$ cat config.mk
export PLATFORM = ihp-sg13g2
export DESIGN_NAME = mul_seq_ctrl
export DESIGN_NICKNAME = d
export VERILOG_FILES = /design/src/rtl/mul_pkg.sv /design/src/rtl/mul_step_add.sv /design/src/rtl/mul_seq_ctrl.sv
export SDC_FILE = /design/constraint.sdc
export NUM_CORES = 1
export LEC_CHECK = 0
export ABC_AREA = 1
export BUFFER_PORTS_ARGS = -buffer_cell sg13g2_buf_4
export CELL_PAD_IN_SITES_DETAIL_PLACEMENT = 0
export CELL_PAD_IN_SITES_GLOBAL_PLACEMENT = 2
export CORE_MARGIN = 22
export CORE_UTILIZATION = 41
export DETAILED_ROUTE_END_ITERATION = 16
export GPL_ROUTABILITY_DRIVEN = 0
export PLACE_DENSITY_LB_ADDON = 0.1
export SETUP_SLACK_MARGIN = 0.3
export SLEW_MARGIN = 10
export SYNTH_ARGS = -nofsm -noshare
export SYNTH_HDL_FRONTEND = slang
export SYNTH_SLANG_ARGS = --single-unit
$ cat constraint.sdc
create_clock -name clk -period 8.1 [get_ports clk]
set_input_delay 2.43 -clock clk [delete_from_list [all_inputs] [get_ports clk]]
set_output_delay 2.43 -clock clk [all_outputs]
set_load 0.05 [all_outputs]
$ cat src/rtl/mul_pkg.sv
// Shared types and constants for the iterative MUL sequencer.
// Optional feature macro: MUL_EARLY_OUT_EN.
package mul_pkg;

    typedef enum logic [1:0] {
        IDLE,
        RUN,
        DONE
    } mul_state_e;

    localparam int MUL_WIDTH = 32;
    localparam int MUL_STEP  = 1;

    // Decode values that drive mul_start.
    localparam logic [5:0] MUL_OPCODE = 6'b011100;
    localparam logic [5:0] MUL_FUNCT  = 6'b000010;

    function automatic int mul_latency(input int width, input int step);
        return width / step + 1;
    endfunction

endpackage

$ cat src/rtl/mul_step_add.sv
// Combinational partial-product adder: acc + ((mag_a * bits) << shamt).
// Used once per RUN cycle by mul_seq_ctrl.
module mul_step_add
    import mul_pkg::*;
#(
    parameter int WIDTH = MUL_WIDTH,
    parameter int STEP  = MUL_STEP,
    parameter int SW    = $clog2(2 * WIDTH)
) (
    input  logic [2*WIDTH-1:0] acc,
    input  logic [WIDTH-1:0]   mag_a,
    input  logic [STEP-1:0]    bits,
    input  logic [SW-1:0]      shamt,
    output logic [2*WIDTH-1:0] acc_nxt
);

    localparam int PW = 2 * WIDTH;

    logic [PW-1:0] pp;

    always_comb begin
        pp      = {{WIDTH{1'b0}}, mag_a} * {{(PW - STEP){1'b0}}, bits};
        acc_nxt = acc + (pp << shamt);
    end

endmodule

$ cat src/rtl/mul_seq_ctrl.sv
// Shift-add MUL sequencer that stalls the CPU until the product is ready.
// Define MUL_EARLY_OUT_EN to finish as soon as the multiplier runs out.
module mul_seq_ctrl
    import mul_pkg::*;
#(
    parameter int WIDTH = MUL_WIDTH,
    parameter int STEP  = MUL_STEP
) (
    input  logic             clk,
    input  logic             resetn,
    input  logic             mul_start,
    input  logic             mul_signed,
    input  logic [WIDTH-1:0] operand_a,
    input  logic [WIDTH-1:0] operand_b,
    output logic             mul_busy,
    output logic             cpu_stall,
    output logic             mul_end,
    output logic [WIDTH-1:0] mul_lo,
    output logic [WIDTH-1:0] mul_hi
);

    localparam int N  = WIDTH / STEP;
    localparam int CW = $clog2(N + 1);
    localparam int SW = $clog2(2 * WIDTH);
    localparam int PW = 2 * WIDTH;

    mul_state_e       state;
    logic [CW-1:0]    counter;
    logic [PW-1:0]    acc;
    logic [WIDTH-1:0] mag_a;
    logic [WIDTH-1:0] mplr;
    logic             neg;

    logic [WIDTH-1:0] a_abs;
    logic [WIDTH-1:0] b_abs;
    logic [CW-1:0]    done_cnt;
    logic [SW-1:0]    shamt;
    logic [PW-1:0]    acc_nxt;
    logic [PW-1:0]    prod;
    logic             last;

    always_comb begin
        a_abs    = (mul_signed && operand_a[WIDTH-1]) ? -operand_a : operand_a;
        b_abs    = (mul_signed && operand_b[WIDTH-1]) ? -operand_b : operand_b;
        done_cnt = CW'(N) - counter;
        shamt    = SW'(done_cnt) * SW'(STEP);
        prod     = neg ? -acc_nxt : acc_nxt;
    end

`ifdef MUL_EARLY_OUT_EN
    assign last = (counter == CW'(1)) || ((mplr >> STEP) == '0);
`else
    assign last = (counter == CW'(1));
`endif

    mul_step_add #(
        .WIDTH (WIDTH),
        .STEP  (STEP),
        .SW    (SW)
    ) u_step (
        .acc     (acc),
        .mag_a   (mag_a),
        .bits    (mplr[STEP-1:0]),
        .shamt   (shamt),
        .acc_nxt (acc_nxt)
    );

    // Issue cycle stalls combinationally; RUN stalls from state alone.
    assign cpu_stall = resetn &
                       (((state == IDLE) & mul_start) | (state == RUN));

    always_ff @(posedge clk or negedge resetn) begin
        if (!resetn) begin
            state    <= IDLE;
            counter  <= '0;
            acc      <= '0;
            mag_a    <= '0;
            mplr     <= '0;
            neg      <= 1'b0;
            mul_busy <= 1'b0;
            mul_end  <= 1'b0;
            mul_lo   <= '0;
            mul_hi   <= '0;
        end else begin
            unique case (state)
                IDLE: begin
                    mul_end <= 1'b0;
                    if (mul_start) begin
                        state    <= RUN;
                        mag_a    <= a_abs;
                        mplr     <= b_abs;
                        neg      <= mul_signed &
                                    (operand_a[WIDTH-1] ^ operand_b[WIDTH-1]);
                        acc      <= '0;
                        counter  <= CW'(N);
                        mul_busy <= 1'b1;
                    end
                end
                RUN: begin
                    acc     <= acc_nxt;
                    mplr    <= mplr >> STEP;
                    counter <= counter - CW'(1);
                    if (last) begin
                        state   <= DONE;
                        mul_end <= 1'b1;
                        mul_hi  <= prod[PW-1:WIDTH];
                        mul_lo  <= prod[WIDTH-1:0];
                    end
                end
                DONE: begin
                    state    <= IDLE;
                    mul_end  <= 1'b0;
                    mul_busy <= 1'b0;
                end
                default: begin
                    state    <= IDLE;
                    mul_end  <= 1'b0;
                    mul_busy <= 1'b0;
                end
            endcase
        end
    end

endmodule

---- Word-level counts from Yosys, hierarchy flattened ----
Cells that the tools add are included.
storage, ports and cells
  register bits ........................... 203
  bits of input ports ..................... 68
  output and inout bits ................... 67
  logic and storage cells ................. 53
operators by class
  $add $sub $neg .......................... 6
  multipliers ............................. 1
  equality and inequality tests ........... 4
  shift operators ......................... 1
  mux-type cells .......................... 16
  bitwise logic cells ..................... 6
  reductions and logical operators ........ 9
operator list
  operator             count
  $mux 64              2
  $pmux 64 s2          1
  $mux 32              3
  $add 64x64->64       1
  $neg 32->32          2
  $neg 64->64          1
  $pmux 32 s2          1
  $shl 33x6->64        1
  $mul 32x1->33        1
  $pmux 6 s2           1
  $reduce_and 2->1     5
  $eq 6x1->1 const B   1
  $mux 6               1
  $sub 6x1->6 const B  1
  $sub 6x6->6 const A  1
  $mux 2               2
  $ne 2x2->1 const B   2
  $pmux 2 s2           1
  $and 1x1->1          3
  $mux 1               3
  $eq 2x1->1 const B   1
  $logic_and 1x1->1    2
  $logic_not 2->1      1
  $pmux 1 s2           1
  other kinds (4)      4

---- Logic depth before layout (Yosys ltp) ----
Gate-level depths: netlist of the first run.
  word-level depth ........................ 5
  mapped depth ............................ 64
  depth with buffers taken out ............ 62

---- By module ----
Synthesis of the first run repeated with hierarchy kept, for this count alone.
second synthesis, totals
  cells, all modules ...................... 2393
  area total of the unflattened synthesis .. 29394.9 um^2
modules (own cells, without submodules)
  module        instances  cells each  area an instance (um^2)  sequential area each (um^2)
  mul_seq_ctrl  1          1286        19287.0                  9944.7
  mul_step_add  1          1107        10107.9                  0.0

---- Worst setup path after synthesis of the first run ----
Ideal clock, no wire load.
  path kind ............................... input -> output
  start ................................... input port mul_start
  end ..................................... output port cpu_stall
  data arrival time ....................... 3149 ps
  required time ........................... 5670 ps
  slack ................................... 2521 ps
  stages .................................. 6
  path buffers ............................ 2
  path through ............................ nand2_1 -> nand2_1 -> buf_1 -> inv_1 -> buf_1 -> nor2b_1
on the way
  cells in the longest elaborated chain, start to end .. 3
ends and longest elaborated chain
  item         line                text
  from (decl)  mul_seq_ctrl.sv:11  input logic mul_start,
  $and 1x1->1  mul_seq_ctrl.sv:70  (((state == IDLE) & mul_start) | (state == RUN));
  $or 1x1->1   mul_seq_ctrl.sv:70
  $and 1x1->1  mul_seq_ctrl.sv:69  assign cpu_stall = resetn &
  to (decl)    mul_seq_ctrl.sv:16  output logic cpu_stall,
Every way passes these cells.

---- Final worst setup path of the first run ----
  start ................................... register counter[0]
  end ..................................... register mul_hi[30]
on the way
  cells in the longest elaborated chain, start to end .. 5
  elaborated cells on any way between the ends .. 7
  classes of those cells .................. add/sub (3); eq/ne (1); shift (1); mux (1); reduce/logical (1)
ends and longest elaborated chain
  item                    line                 text
  from (decl)             mul_seq_ctrl.sv:28   logic [CW-1:0] counter;
  from (signal assigned)  mul_seq_ctrl.sv:95   counter <= CW'(N);
  from (signal assigned)  mul_seq_ctrl.sv:102  counter <= counter - CW'(1);
  $sub 6x6->6             mul_seq_ctrl.sv:45   done_cnt = CW'(N) - counter;
  $shl 33x6->64           mul_step_add.sv:23   acc_nxt = acc + (pp << shamt);
  $add 64x64->64          mul_step_add.sv:23
  $neg 64->64             mul_seq_ctrl.sv:47   prod = neg ? -acc_nxt : acc_nxt;
  $mux 64                 mul_seq_ctrl.sv:47
  to (signal assigned)    mul_seq_ctrl.sv:106  mul_hi <= prod[PW-1:WIDTH];
  to (decl)               mul_seq_ctrl.sv:19   output logic [WIDTH-1:0] mul_hi
Several ways; a longest one is shown, not always the timed one.
A chain may end at the register's enable or synchronous reset.

==> run summary, run 1 <==
CP endpoint - mul_hi[30]
clk sinks - 203
Area contributors post-synth - dfrbpq_1 (35%), nand2_1 (13%), nor2_1 (8.1%), o21ai_1 (7.6%), a21oi_1 (7.5%)
Port-buffer cells - 134
DRT iter0 DRCs - 635
max-slew violation count - 0
slowest cell on the critical path - dfrbpq_1
final hold slack - 0.287 ns
worst r2r src - counter[0]
syn_area_per_cell - 12.2 sq um
share of layout cells above drive strength 1 - 8.37%
Area Growth Syn to Fin - 12.9%
DRC - 0
Clock Path Buffers - 3
sequential area share after synthesis - 34.9%
CTS root buffer - buf_8
Metal3 capacity usage during global routing - 15.4%
Metal4 usage - 0.100%
CP Max Fanout - 8
antenna-violating nets left - 0
most common cell in the netlist - nand2_1
max-fanout violation count - 0
Via density - 5.90
Initial Utilization - 41.5%
GR peak layer - Metal2
WL/cell - 25.2 um
final hold vios - 0
r2r setup slk - 2.49 ns
crit share post-route - 69.2%
clk_skew - 0.0219 ns
core footprint - 0.0687 sq mm
CTS Hold Buffers Added - 0
drt first pass iters - 4
Synth Register Bits - 203
Top FF cell, synth - dfrbpq_1
MaxCap Viol Count - 0
Worst EP arrival - 5.79 ns
Worst Setup End Kind - flop
post-DP HPWL - 53600 um
top cells by count, synth - nand2_1 (495), nor2_1 (320), o21ai_1 (238), a21oi_1 (237), inv_1 (221)
Reg area - 0.00994 sq mm
DIE HEIGHT - 308 um
Critical Path Start - counter[0]
Yosys top cell area share - 34.9%
CTS resizes - 0
min cycle time layout - 5.61 ns
clk slew on worst S/H paths - 0.03 ns
synth unique cells - 34
ant diodes - 0
CP most frequent cell - nand3_1
I/O pins - 135
crit path launch type - flop
Clk Latency, worst-skew pair - 0.32 ns
Final nets - 2623
GRT Util Overall - 8.77%
multi-input logic area - 0.0164 sq mm
Worst-Margin Slew - 0.601 ns
placed cell area - 0.0308 sq mm
Setup TNS Final - 0 ns
Hold Crit Depth - 2
fill count - 4327
max incr delay on CP - 0.22 ns
fin area - 0.0322 sq mm
Metal3 WL post-DR - 30900 um
Mapped Area - 0.0285 sq mm
kind of critical path - reg -> reg
Fmax - 178 MHz
antenna violations before repair - 0
DIE WIDTH - 308 um
die area - 0.0947 sq mm
outcome - completed
RSZ-0062 raised after global routing - no
worst rel slew slack - 76.0%
largest net degree at the start of global routing - 9
cell count after synthesis - 2331
Ys Warns - 1
routing usage on Metal2 - 20.0%
num rows - 69
Crit path required time - 8.29 ns
vias in the first global route - 15300
HP Class - reg -> reg
Reg-to-Reg End - mul_hi[30]
Tapcell Cnt - 0
Final Setup Violations - 0
drt total wl - 64300 um
area leader, netlist - dfrbpq_1
H-tree depth - 2
TritonCTS Buffers - 31
setup bufs post-CTS - 0
R2R depth - 44
vias - 15100
Syn Nets - 2399
CTS tree - done
DR WL Metal4 - 1270 um
first-pass GRT wire length - 99200 um
GRT overflow - 0
Metal2 WL - 32100 um
-- kinds of logic after synthesis --
group	after synthesis	synth area share (%)
and+or+nand+nor	1057	29.0
xor gates and xnor gates	163	8.30
buffers and inverters	344	7.74
DFF	203	34.9
muxes	52	3.31
AOI/OAI and AO/OA	512	16.8
-- critical path, delay by kind of cell, from the launching register on --
family | cells | cell delay (ns)
AOI/OAI and AO/OA | 1 | 0.10
and+or+nand+nor | 38 | 4.32
buffers and inverters | 3 | 0.48
xor gates and xnor gates | 2 | 0.35
DFF | 1 | 0.22
-- flip-flops by register name, indices dropped and copies added (netlist names) --
register  count
state         2
mul_busy      1
mul_lo       32
acc          64
neg           1
counter       6
mul_end       1
mul_hi       32
mplr         32
mag_a        32
-- cell type report --
| type | count | area share (%) |
|---|---|---|
| clock buffers | 34 | 4.45 |
| inverters | 223 | 3.78 |
| multi-input cells | 1784 | 50.8 |
| flip-flops and latches | 203 | 30.9 |
| repair buffers | 312 | 10.1 |
-- through the flow --
step	util, %	cells	setup WS (ns)
6_report	46.8	2556	2.49
5_1_grt	46.8	2556	1.91
4_1_cts	46.8	2556	2.52
3_5_place_dp	44.8	2522	2.46
3_3_place_gp	44.8	2522	2.54
2_1_floorplan	-	2331	2.52
-- cell usage in the layout, fill, tap and decap left out, drive strengths merged, types with 8 or more instances in the layout --
master,count
nand3b,8
o21ai,238
a21oi,240
xnor2,98
buf,346
inv,223
xor2,65
nor2,333
dfrbpq,203
nor2b,33
and2,19
or2,9
nand2b,42
a22oi,8
a221oi,8
nor3,14
nand2,511
a21o,18
nand3,78
mux2,52
-- layer usage --
layer / vias up / share of wire (%)
Metal5: - / 0
Metal4: 0 / 2.0
Metal3: 187 / 48
Metal2: 6844 / 50
Metal1: 8056 / -
-- how the worst min path moves through the flow --
stage / startpoint / to
after global placement: acc[34] / acc[34]
final: acc[42] / acc[42]
after floorplan: acc[0] / acc[0]
after detailed placement: acc[37] / acc[37]
after global routing: acc[21] / acc[21]
after CTS: acc[37] / acc[37]
Power of run 1 is not shown: default switching activity piles up to over one toggle a cycle in this logic, so the estimate is an artifact.
==> run 2: changes to the inputs <==
- CORE_UTILIZATION: 41 -> 34
- clock period: 8.1 -> 5 ns (I/O delays scaled with it)
==> run 2 against run 1 <==
Net effect:
- first-iteration DRC count up 5.2%
- core utilization down 3.7 points
- die area up 18%
- clock skew down 0.0066 ns
- critical path depth up 12
- via count up 8.3%
- global-route usage down 0.40 points
- critical endpoint is now mul_hi[6]
==> run summary, run 2 (synthesis gave the netlist of run 1 again) <==
outcome - completed (unchanged)
Final Setup Violations - 0 (unchanged)
max-slew violation count - 0 (unchanged)
RSZ-0062 raised after global routing - yes (was no)
crit path launch type - flop (unchanged)
r2r setup slk - 0.11 ns (was 2.49 ns)
MaxCap Viol Count - 0 (unchanged)
Worst Setup End Kind - flop (unchanged)
GRT overflow - 0 (unchanged)
worst rel slew slack - 73.0% (was 76.0%)
Largest register FFs - 64 (unchanged)
Metal2 WL - 37400 um (was 32100 um)
CTS root buffer - buf_16 (was buf_8)
fill count - 5441 (was 4327)
DR WL Metal4 - 1830 um (was 1270 um)
vias in the first global route - 17000 (was 15300)
final hold vios - 0 (unchanged)
WL/cell - 24.3 um (was 25.2 um)
num rows - 76 (was 69)
antenna violations before repair - 0 (unchanged)
antenna-violating nets left - 0 (unchanged)
clk_skew - 0.0152 ns (was 0.0219 ns)
Initial Utilization - 34.3% (was 41.5%)
worst r2r src - counter[0] (unchanged)
Crit path required time - 5.14 ns (was 8.29 ns)
die area - 0.111 sq mm (was 0.0947 sq mm)
Worst-Margin Slew - 0.678 ns (was 0.601 ns)
hold path start - mul_lo[28] (was acc[42])
drt total wl - 71900 um (was 64300 um)
Critical Path Start - counter[0] (unchanged)
fin area - 0.0359 sq mm (was 0.0322 sq mm)
Final nets - 3028 (was 2623)
slowest cell on the critical path - dfrbpq_2 (was dfrbpq_1)
GRT Util Overall - 8.37% (was 8.77%)
Clock Path Buffers - 3 (unchanged)
CP most frequent cell - buf_1 (was nand3_1)
DRT iter0 DRCs - 668 (was 635)
HP Class - reg -> reg (unchanged)
Worst EP arrival - 5.02 ns (was 5.79 ns)
max-fanout violation count - 0 (unchanged)
Port-buffer cells - 134 (unchanged)
min cycle time layout - 4.89 ns (was 5.61 ns)
R2R depth - 56 (was 44)
Tapcell Cnt - 0 (unchanged)
clk sinks - 203 (unchanged)
Via density - 5.52 (was 5.90)
kind of critical path - reg -> reg (unchanged)
Fmax - 205 MHz (was 178 MHz)
Layout Utilization - 43.1% (was 46.8%)
drt first pass iters - 4 (unchanged)
commonest non-fill, non-tap cell in the layout - buf_1 (was nand2_1)
placed cell area - 0.0333 sq mm (was 0.0308 sq mm)
share of layout cells above drive strength 1 - 12.1% (was 8.37%)
core footprint - 0.0832 sq mm (was 0.0687 sq mm)
CP Max Fanout - 8 (unchanged)
Area Growth Syn to Fin - 25.8% (was 12.9%)
I/O pins - 135 (unchanged)
largest net degree at the start of global routing - 9 (unchanged)
vias - 16300 (was 15100)
multi-input logic area - 0.0167 sq mm (was 0.0164 sq mm)
TritonCTS Buffers - 31 (unchanged)
DIE HEIGHT - 334 um (was 308 um)
H-tree depth - 2 (unchanged)
CTS Hold Buffers Added - 0 (unchanged)
CTS tree - done (unchanged)
Hold EP - mul_lo[28] (was acc[42])
DIE WIDTH - 334 um (was 308 um)
Metal3 WL post-DR - 32600 um (was 30900 um)
crit share post-route - 97.7% (was 69.2%)
most frequent cells in the layout - buf_1 (532), nand2_1 (440), nor2_1 (299) (was nand2_1 (495), nor2_1 (320), o21ai_1 (238))
first-pass GRT wire length - 111000 um (was 99200 um)
max incr delay on CP - 0.22 ns (about the same)
ant diodes - 0 (unchanged)
Reg area - 0.00995 sq mm (was 0.00994 sq mm)
Most flops, register - acc (unchanged)
post-DP HPWL - 59400 um (was 53600 um)
DRC - 0 (unchanged)
Clk Latency, worst-skew pair - 0.27 ns (was 0.32 ns)
Hold Crit Depth - 2 (unchanged)
Reg-to-Reg End - mul_hi[6] (was mul_hi[30])
clk slew on worst S/H paths - 0.03 ns (about the same)
## run 2: cell count changes in the layout (fill, tap and decap cells not counted), moves of 3 or more
cell	delta
buf_1	+354
nand2_1	-55
nand2_2	+55
buf_2	+31
nor2_1	-21
nor2_2	+21
buf_4	+13
a21oi_1	-8
a21oi_2	+8
buf_16	+5
inv_1	-3
## run 2: repair_timing
item | 4_1_cts | 5_1_grt
setup buffers | 25 | 45
endpoints found under the setup margin | 18 | 51
resized for setup | 7 | 120
pin swaps | 6 | 50
## run 2: worst max path at each step
stage	to	slack (ns)
after floorplan	mul_hi[30]	0.56
after global placement	mul_hi[31]	0.14
after detailed placement	mul_hi[31]	0.03
after CTS	mul_hi[28]	0.09
after global routing	mul_hi[6]	-0.37
final	mul_hi[6]	0.11
## run 2: worst max-delay path: cells and delay by family (launching register included)
kind / cells / cell delay [ns]
simple gates: 33 / 2.89
buf+inv: 19 / 1.28
flops: 1 / 0.22
xor+xnor: 2 / 0.22
compound gates: 2 / 0.15
## run 2: cell type report
| class | instances | share of cell area, % |
|---|---|---|
| inverter | 223 | 3.42 |
| multi-input combinational | 1784 | 46.6 |
| timing repair buffer | 717 | 18.0 |
| clock buffer | 34 | 4.30 |
| sequential | 203 | 27.7 |
## run 2: stage by stage
step | TNS (ns) | worst slack [ns] | instances | hold WS [ns]
after floorplan | 0 | 0.562 | 2331 | 0.268
after global placement | 0 | 0.138 | 2857 | 0.279
after detailed placement | 0 | 0.0324 | 2857 | 0.283
after CTS | 0 | 0.0851 | 2916 | 0.292
after global routing | -5.39 | -0.371 | 2961 | 0.307
final | 0 | 0.114 | 2961 | 0.288
## run 2: layer usage
metal	GRT usage, %	share of wire (%)	vias to the layer above
Metal5	0	0	-
Metal4	0.0918	2.5	0
Metal3	14.1	45	243
Metal2	19.8	52	7212
Metal1	-	-	8877
Power of run 2 is left out for the same reason.
==> run 3: changes to the inputs <==
- CORE_UTILIZATION: 34 -> 38
- MAX_ROUTING_LAYER: default -> Metal4
- clock period: 5 -> 5.35 ns (I/O delays scaled with it)
==> run 3 against run 2 <==
Net effect:
- first-iteration DRC count up 2.1%
- critical path depth shrank 6
- setup slack improved by 0.40 ns
- highest routed layer unchanged
- global-route usage rose by 3.7 points
- critical path type unchanged
- non-clock buffer count decreased by 165
==> run summary, run 3 (synthesis gave the netlist of run 1 again) <==
vias - 15800 (was 16300)
worst r2r src - counter[0] (unchanged)
Final nets - 2863 (was 3028)
Worst-Margin Slew - 0.605 ns (was 0.678 ns)
die area - 0.101 sq mm (was 0.111 sq mm)
CP top delay family - simple AND/OR/NAND/NOR gates (unchanged)
CTS tree - done (unchanged)
HP Class - reg -> reg (unchanged)
first-pass GRT wire length - 106000 um (was 111000 um)
Initial Utilization - 38.3% (was 34.3%)
Worst Setup End Kind - flop (unchanged)
clk slew on worst S/H paths - 0.03 ns (about the same)
WL/cell - 24.6 um (was 24.3 um)
core footprint - 0.0745 sq mm (was 0.0832 sq mm)
max incr delay on CP - 0.21 ns (was 0.22 ns)
Clock Path Buffers - 3 (unchanged)
Crit path required time - 5.56 ns (was 5.14 ns)
min cycle time layout - 4.84 ns (was 4.89 ns)
max-fanout violation count - 0 (unchanged)
num rows - 72 (was 76)
Most flops, register - acc (unchanged)
antenna-violating nets left - 0 (unchanged)
Port-buffer cells - 134 (unchanged)
crit share post-route - 90.4% (was 97.7%)
worst rel slew slack - 75.9% (was 73.0%)
GRT Util Overall - 12.1% (was 8.37%)
DIE WIDTH - 318 um (was 334 um)
max-slew violation count - 0 (unchanged)
CP most frequent cell - nand2_2 (was buf_1)
kind of critical path - reg -> reg (unchanged)
crit path launch type - flop (unchanged)
CP endpoint - mul_hi[31] (was mul_hi[6])
H-tree depth - 2 (unchanged)
Via density - 5.65 (was 5.52)
Area Growth Syn to Fin - 20.1% (was 25.8%)
r2r setup slk - 0.51 ns (was 0.11 ns)
DRT iter0 DRCs - 682 (was 668)
Buf+Inv Stages, Crit Path - 2 (was 19)
Tapcell Cnt - 0 (unchanged)
CTS root buffer - buf_8 (was buf_16)
DIE HEIGHT - 318 um (was 334 um)
MaxCap Viol Count - 0 (unchanged)
WP depth - 50 (was 56)
drt first pass iters - 5 (was 4)
fill count - 4753 (was 5441)
post-DP HPWL - 57400 um (was 59400 um)
outcome - completed (unchanged)
Clk Latency, worst-skew pair - 0.33 ns (was 0.27 ns)
I/O pins - 135 (unchanged)
RSZ-0062 raised after global routing - yes (unchanged)
Final Setup Violations - 0 (unchanged)
Hold Crit Depth - 2 (unchanged)
CP Max Fanout - 5 (was 8)
antenna violations before repair - 0 (unchanged)
share of layout cells above drive strength 1 - 10.6% (was 12.1%)
slowest cell on the critical path - dfrbpq_2 (unchanged)
Critical Path Start - counter[0] (unchanged)
Worst EP arrival - 5.04 ns (was 5.02 ns)
vias in the first global route - 16300 (was 17000)
Fmax - 207 MHz (was 205 MHz)
ant diodes - 0 (unchanged)
clk sinks - 203 (unchanged)
clk_skew - 0.00762 ns (was 0.0152 ns)
Largest register FFs - 64 (unchanged)
most frequent cells in the layout - nand2_1 (462), buf_1 (387), nor2_1 (312) (was buf_1 (532), nand2_1 (440), nor2_1 (299))
R2R depth - 50 (was 56)
final hold vios - 0 (unchanged)
commonest non-fill, non-tap cell in the layout - nand2_1 (was buf_1)
Layout Utilization - 46.0% (was 43.1%)
TritonCTS Buffers - 31 (unchanged)
Reg-to-Reg End - mul_hi[31] (was mul_hi[6])
GRT overflow - 0 (unchanged)
DRC - 0 (unchanged)
largest net degree at the start of global routing - 9 (unchanged)
drt total wl - 68700 um (was 71900 um)
==> run 3: repair_timing <==
item,in CTS,in global routing
endpoints found under the setup margin,2,23
gates resized for setup,4,71
pin swaps,1,38
hold buffers,0,0
setup buffers,1,38
==> run 3: metrics by stage <==
stage          cells  setup TNS [ns]  hold WS, ns  setup WS (ns)  area, sq um
2_1_floorplan   2331               0        0.268          0.912        28500
3_3_place_gp    2723               0        0.279          0.221        32300
3_5_place_dp    2723               0        0.283          0.232        32300
4_1_cts         2758               0        0.290          0.350        33700
5_1_grt         2796         -0.0917        0.301        -0.0569        34200
6_report        2796               0        0.286          0.512        34200
==> run 3: cell type report <==
type                            count  area, sq um  area share, %
Multi-Input combinational cell   1784        16500           48.3
Sequential cell                   203         9950           29.1
Timing Repair Buffer              552         5100           14.9
Clock buffer                       34         1430           4.19
Inverter                          223         1220           3.57
==> run 3: metal layers <==
layer	routed length [um]	GRT usage (%)
Metal2	35200	20.5
Metal5	0	-
Metal3	32000	15.0
Metal4	1520	0.126
==> run 3: how the worst min path moves through the flow <==
| stage | from | to |
|---|---|---|
| after floorplan | acc[0] | acc[0] |
| after global placement | acc[22] | acc[22] |
| after detailed placement | acc[8] | acc[8] |
| after CTS | acc[21] | acc[21] |
| after global routing | mplr[19] | mplr[19] |
| final | acc[8] | acc[8] |
==> run 3: worst register-to-register path: cells and delay by family (launching register included) <==
kind,cells,stage delay (ns)
AND/OR/NAND/NOR,45,3.92
buffers and inverters,2,0.21
flip-flops,1,0.21
AO/OA/AOI/OAI,1,0.05
XOR/XNOR,2,0.31
Power of run 3 is left out for the same reason.
